<file path="src/rtl/pattern_det_pkg.sv">
// Shared types, reset-time configuration defaults and the length-mask helper for pattern_det.
package pattern_det_pkg;

  typedef enum logic [0:0] {StDisarmed, StArmed} state_e;

  localparam logic [31:0] DefPattern = 32'h0000_0000;
  localparam logic [31:0] DefMask    = 32'hffff_ffff;
  localparam logic        DefOverlap = 1'b1;

  // Low len bits set; callers truncate to their pattern width.
  function automatic logic [31:0] len_mask(input int unsigned len);
    logic [31:0] m;
    m = '0;
    for (int unsigned i = 0; i < 32; i++) begin
      if (i < len) m[i] = 1'b1;
    end
    return m;
  endfunction

endpackage

</file>
<file path="src/rtl/pattern_det_sat_counter.sv">
// Saturating up-counter with synchronous clear; clear has priority over increment.
module sat_counter #(
  parameter int unsigned CNT_W = 8
) (
  input  logic             clk,
  input  logic             rst,
  input  logic             inc,
  input  logic             clr,
  output logic [CNT_W-1:0] count
);

  logic [CNT_W-1:0] count_q, count_d;

  always_comb begin
    count_d = count_q;
    if (clr) begin
      count_d = '0;
    end else if (inc && (count_q != {CNT_W{1'b1}})) begin
      count_d = count_q + 1'b1;
    end
  end

  always_ff @(posedge clk) begin
    if (!rst) count_q <= '0;
    else      count_q <= count_d;
  end

  assign count = count_q;

endmodule

</file>
<file path="src/rtl/pattern_det.sv">
// Programmable serial bit-pattern detector: masked compare over the last len valid bits,
// optional overlap, armed/disarmed by pulses, registered match pulse and saturating count.
module pattern_det
  import pattern_det_pkg::*;
#(
  parameter int unsigned PAT_W = 8,
  parameter int unsigned CNT_W = 8,
  parameter int unsigned LEN_W = 4
) (
  input  logic             clk,
  input  logic             rst,
  input  logic             din,
  input  logic             din_valid,
  input  logic             cfg_we,
  input  logic [PAT_W-1:0] cfg_pattern,
  input  logic [PAT_W-1:0] cfg_mask,
  input  logic [LEN_W-1:0] cfg_len,
  input  logic             cfg_overlap,
  input  logic             arm,
  input  logic             disarm,
  input  logic             cnt_clr,
  output logic             armed,
  output logic             match,
  output logic [CNT_W-1:0] match_cnt,
  output logic             cfg_err
);

  localparam logic [LEN_W-1:0] LenMax = LEN_W'(PAT_W);

  state_e           state_q, state_d;
  logic [PAT_W-1:0] pat_q, pat_d, mask_q, mask_d, hist_q, hist_d, hist_n;
  logic [LEN_W-1:0] len_q, len_d, fill_q, fill_d, fill_n;
  logic             ovl_q, ovl_d, match_q, match_d, err_q, err_d;
  logic             cfg_ok, hit;

  assign cfg_ok = (cfg_len != '0) && (cfg_len <= LenMax);

  always_comb begin
    state_d = state_q;
    pat_d   = pat_q;
    mask_d  = mask_q;
    len_d   = len_q;
    ovl_d   = ovl_q;
    hist_d  = hist_q;
    fill_d  = fill_q;
    match_d = 1'b0;
    err_d   = 1'b0;

    // Candidate history/fill as if din were accepted this cycle.
    hist_n = PAT_W'({hist_q, din});
    fill_n = (fill_q == LenMax) ? fill_q : fill_q + 1'b1;
    hit    = (fill_n >= len_q) &&
             (((hist_n ^ pat_q) & mask_q & PAT_W'(len_mask(32'(len_q)))) == '0);

    case (state_q)
      StDisarmed: begin
        if (cfg_we) begin
          if (cfg_ok) begin
            pat_d  = cfg_pattern;
            mask_d = cfg_mask;
            len_d  = cfg_len;
            ovl_d  = cfg_overlap;
          end else begin
            err_d = 1'b1;
          end
        end
        if (arm && !disarm) begin
          state_d = StArmed;
          hist_d  = '0;
          fill_d  = '0;
        end
      end
      StArmed: begin
        // A completing bit still matches even if disarm arrives in the same cycle.
        if (din_valid) begin
          hist_d  = hist_n;
          fill_d  = (hit && !ovl_q) ? '0 : fill_n;
          match_d = hit;
        end
        if (disarm) state_d = StDisarmed;
      end
      default: state_d = StDisarmed;
    endcase
  end

  always_ff @(posedge clk) begin
    if (!rst) begin
      state_q <= StDisarmed;
      pat_q   <= PAT_W'(DefPattern);
      mask_q  <= PAT_W'(DefMask);
      len_q   <= LenMax;
      ovl_q   <= DefOverlap;
      hist_q  <= '0;
      fill_q  <= '0;
      match_q <= 1'b0;
      err_q   <= 1'b0;
    end else begin
      state_q <= state_d;
      pat_q   <= pat_d;
      mask_q  <= mask_d;
      len_q   <= len_d;
      ovl_q   <= ovl_d;
      hist_q  <= hist_d;
      fill_q  <= fill_d;
      match_q <= match_d;
      err_q   <= err_d;
    end
  end

  sat_counter #(
    .CNT_W(CNT_W)
  ) u_match_cnt (
    .clk  (clk),
    .rst  (rst),
    .inc  (match_d),
    .clr  (cnt_clr),
    .count(match_cnt)
  );

  assign armed   = (state_q == StArmed);
  assign match   = match_q;
  assign cfg_err = err_q;

endmodule

</file>
<file path="config.mk">
export PLATFORM = ihp-sg13g2
export DESIGN_NAME = pattern_det
export DESIGN_NICKNAME = d
export VERILOG_FILES = /design/src/rtl/pattern_det_pkg.sv /design/src/rtl/pattern_det_sat_counter.sv /design/src/rtl/pattern_det.sv
export SDC_FILE = /design/constraint.sdc
export NUM_CORES = 1
export LEC_CHECK = 0
export BUFFER_PORTS_ARGS = -buffer_cell sg13g2_buf_2
export CAP_MARGIN = 20
export CORE_ASPECT_RATIO = 2
export CORE_UTILIZATION = 45
export CTS_CLUSTER_SIZE = 6
export DETAILED_ROUTE_END_ITERATION = 6
export PLACE_DENSITY = 0.75
export RECOVER_POWER = 25
export SLEW_MARGIN = 20
export SYNTH_ARGS = -nofsm -noshare
export SYNTH_HDL_FRONTEND = slang
export SYNTH_SLANG_ARGS = --single-unit
</file>
<file path="constraint.sdc">
create_clock -name clk -period 1.7 [get_ports clk]
set_clock_uncertainty 0.15 [all_clocks]
set_input_delay 0.255 -clock clk [delete_from_list [all_inputs] [get_ports clk]]
set_output_delay 0.255 -clock clk [all_outputs]
set_load 0.1 [all_outputs]
</file>
==> flow_metrics.py <==
metrics = {
    "outcome": {
        "status": "finished, final reports clean",
    },
    "clocking": {
        "root_buffer": "buf_4",
        "clk_pin_slew_ns": 0.04,
        "htreeDepth": 3,
        "cts_tree": "built",
        "cts_setup_buffers": 0,
        "clk_latency_ns": 0.23,
        "clkSinkCount": 43,
        "cts_made_buffers": 9,
        "max-clock-path-buffers": 2,
    },
    "pwr": {
        "p_clk_share_pct": 21.3,
        "finalPower_w": 0.00200,
        "total_leakage_power_nw": 259,
        "switchingPower_w": 0.000343,
        "swShare_pct": 17.2,
        "combPwrFrac_pct": 8.3,
        "ir_drop_mv": 6.20,
        "powerDensity_mw_per_mm2": 396,
        "p_seq_share_pct": 70.4,
        "intPower_w": 0.00165,
    },
    "detailed_routing": {
        "detail-route-antenna-nets": 0,
        "drtPass1Iterations": 4,
        "viasPerCell": 5.67,
        "vias": 2120,
        "wl_um": 7770,
        "drtIter0Drc": 88,
        "wl_per_cell_um": 20.8,
        "post-route-drc-count": 0,
    },
    "hold_path": {
        "holdCritPathClass": "in2reg",
        "holdPathEnd": "pat_q[2]",
        "worstHoldStart": "cfg_pattern[2]",
        "min_path_cells": 3,
    },
    "yosys": {
        "synth_commonest_cells": "nand2_1, dfrbpq_1, a21oi_1",
        "synth_area_mm2": 0.00415,
        "synth.avg_cell_area_um2": 15.6,
        "yosys-top-cells-area": "dfrbpq_1, nand2_1, a21oi_1",
        "ys_dominant_reg_cell": "dfrbpq_1",
        "synth_top_area_cell": "dfrbpq_1",
        "ys_types": 26,
        "synth.most_common_cell": "nand2_1",
        "ys_ff_latch": 43,
        "ys.warnings.count": 1,
        "synthCells": 267,
        "ys_seq_area_share_pct": 50.7,
        "synth_top_area_share_pct": 50.7,
    },
    "setup_path": {
        "reg2regPathDepth": 7,
        "critical_path.max_fanout": 5,
        "worstPathArrival_ns": 1.56,
        "regToRegSetupSlack_ns": 0.09,
        "cp.required_ns": 1.66,
        "worstReg2RegStart": "hist_q[2]",
        "cp-start-kind": "flop",
        "cp-end-kind": "flop",
        "worstSetupPathType": "reg2reg",
        "timing.rr.end": "u_match_cnt.count[6]",
    },
    "placement": {
        "placedCellCount": 359,
        "place_ws_ns": -0.00193,
        "placement.io_buffers": 39,
        "hpwl_um": 6370,
        "place_area_mm2": 0.00488,
        "gp_congestion": 0.472,
    },
    "global_routing": {
        "grt_max_degree": 9,
        "grt-ovfl-total": 0,
        "gr-usage-all-layers_pct": 6.58,
        "grt_pass1_vias": 1946,
        "grt_pass1_wl_um": 12200,
        "antenna_found_initial": 0,
    },
    "cells_and_area": {
        "num-nets-final": 400,
        "fin_area_mm2": 0.00504,
        "fin_cells": 374,
        "fillCellCount": 508,
        "layout-drive-gt1-share_pct": 11.5,
        "area_delta_synth_final_pct": 21.3,
        "antennaDiodeCount": 0,
    },
    "floorplanning": {
        "dieHeight_um": 171,
        "rows": 35,
        "dieArea_mm2": 0.0176,
        "die-width_um": 103,
        "core_area_mm2": 0.00889,
        "initial_core_util_pct": 46.7,
        "n_tap_cell": 0,
        "ios": 40,
    },
    "sta": {
        "rsz0062_at_grt": "yes",
        "min_period_ns": 1.61,
        "maxSlewViolCount": 0,
        "max_slew_margin_pct": 83.1,
        "tightest_slew_ns": 0.425,
        "max_freq_mhz": 622,
        "drv_fanout": 0,
        "tns_ns": 0,
        "finalHoldViolCount": 0,
        "timing.final.crit_share_pct": 94.5,
        "setup_viol": 0,
        "worst_slack_ns": 0.0933,
    },
    "flow_run": {
        "maxCapViolations": 0,
    },
}
power by group through the flow:
stage                     clock network [W]  registers (W)  logic [W]
after CTS                          0.000447        0.00140   0.000164
after detailed placement                  0        0.00142   0.000162
final                              0.000426        0.00141   0.000165
after floorplan                           0        0.00142   0.000103
after global routing               0.000482        0.00141   0.000185
after global placement                    0        0.00142   0.000159
critical path: stages (launching register included):
cell and delay, ns:
dfrbpq_1 0.20, xor2_1 0.12, and3_1 0.11, or4_1 0.21
nor4_2 0.23, and4_2 0.27, and4_1 0.17, nor3_1 0.04
how the worst max path moves through the flow:
stage | startpoint | endpoint | slack, ns
2_1_floorplan | u_match_cnt.count[3] | u_match_cnt.count[1] | 0.04
3_3_place_gp | din | u_match_cnt.count[6] | 0.03
3_5_place_dp | din | u_match_cnt.count[6] | -0.002
4_1_cts | fill_q[1] | u_match_cnt.count[6] | 0.09
5_1_grt | pat_q[3] | u_match_cnt.count[6] | -0.02
6_report | hist_q[2] | u_match_cnt.count[6] | 0.09
placed cells by master, fill, tap and decap left out, types with 8 or more instances in the layout:
cell type and instances:
dfrbpq_1 43, buf_1 30, xor2_1 8, buf_2 32, a22oi_1 13, o21ai_1 8, a21oi_1 29, inv_1 14
tiehi 43, buf_4 9, nor3_1 9, nand3_1 17, nand2_1 51, nor2_1 21
registers in the layout (all words and copies together), names as in the netlist:
register and cells:
mask_q 8, hist_q 7, armed 1, u_match_cnt.count 8, pat_q 8, match 1, ovl_q 1, cfg_err 1
len_q 4, fill_q 4
kinds of logic (layout without fill, tap and decap cells):
family	count (synthesis)	count (layout)	share of synthesized area, %
flip-flops	43	43	50.7
buffers and inverters	21	86	3.71
AND/OR/NAND/NOR	136	136	28.4
XOR/XNOR	12	12	4.19
other	1	43	0.175
AO/OA/AOI/OAI	54	54	12.7
layer usage:
| metal | GRT usage (%) | up-vias | wire length, um |
|---|---|---|---|
| Metal2 | 20.5 | 910 | 4680 |
| Metal3 | 7.39 | 90 | 2530 |
| Metal5 | 0 | - | 0 |
| Metal4 | 0.396 | 0 | 557 |
| Metal1 | - | 1120 | - |
metrics by stage:
stage	hold slack, ns	util [%]
6_report	0.0400	56.7
5_1_grt	0.00964	56.7
4_1_cts	0.0219	56.8
3_5_place_dp	0.147	54.8
3_3_place_gp	0.144	54.8
2_1_floorplan	0.133	-
timing repair:
| item | in CTS | in global routing |
|---|---|---|
| hold buffers | 1 | 0 |
| hold endpoints to repair | 1 | 0 |
| endpoints found under the setup margin | 0 | 5 |
| resized for setup | 0 | 3 |
layout make-up:
class	count	area, um2	area share (%)
clock buffers	9	131	2.59
repair buffers	63	524	10.4
inverters	9	49.0	0.973
tie cells	43	312	6.20
flip-flops and latches	43	2110	41.8
multi-input cells	202	1890	37.5
clock inverters	5	27.2	0.540
No activity file was read; power rests on OpenSTA's default activity.
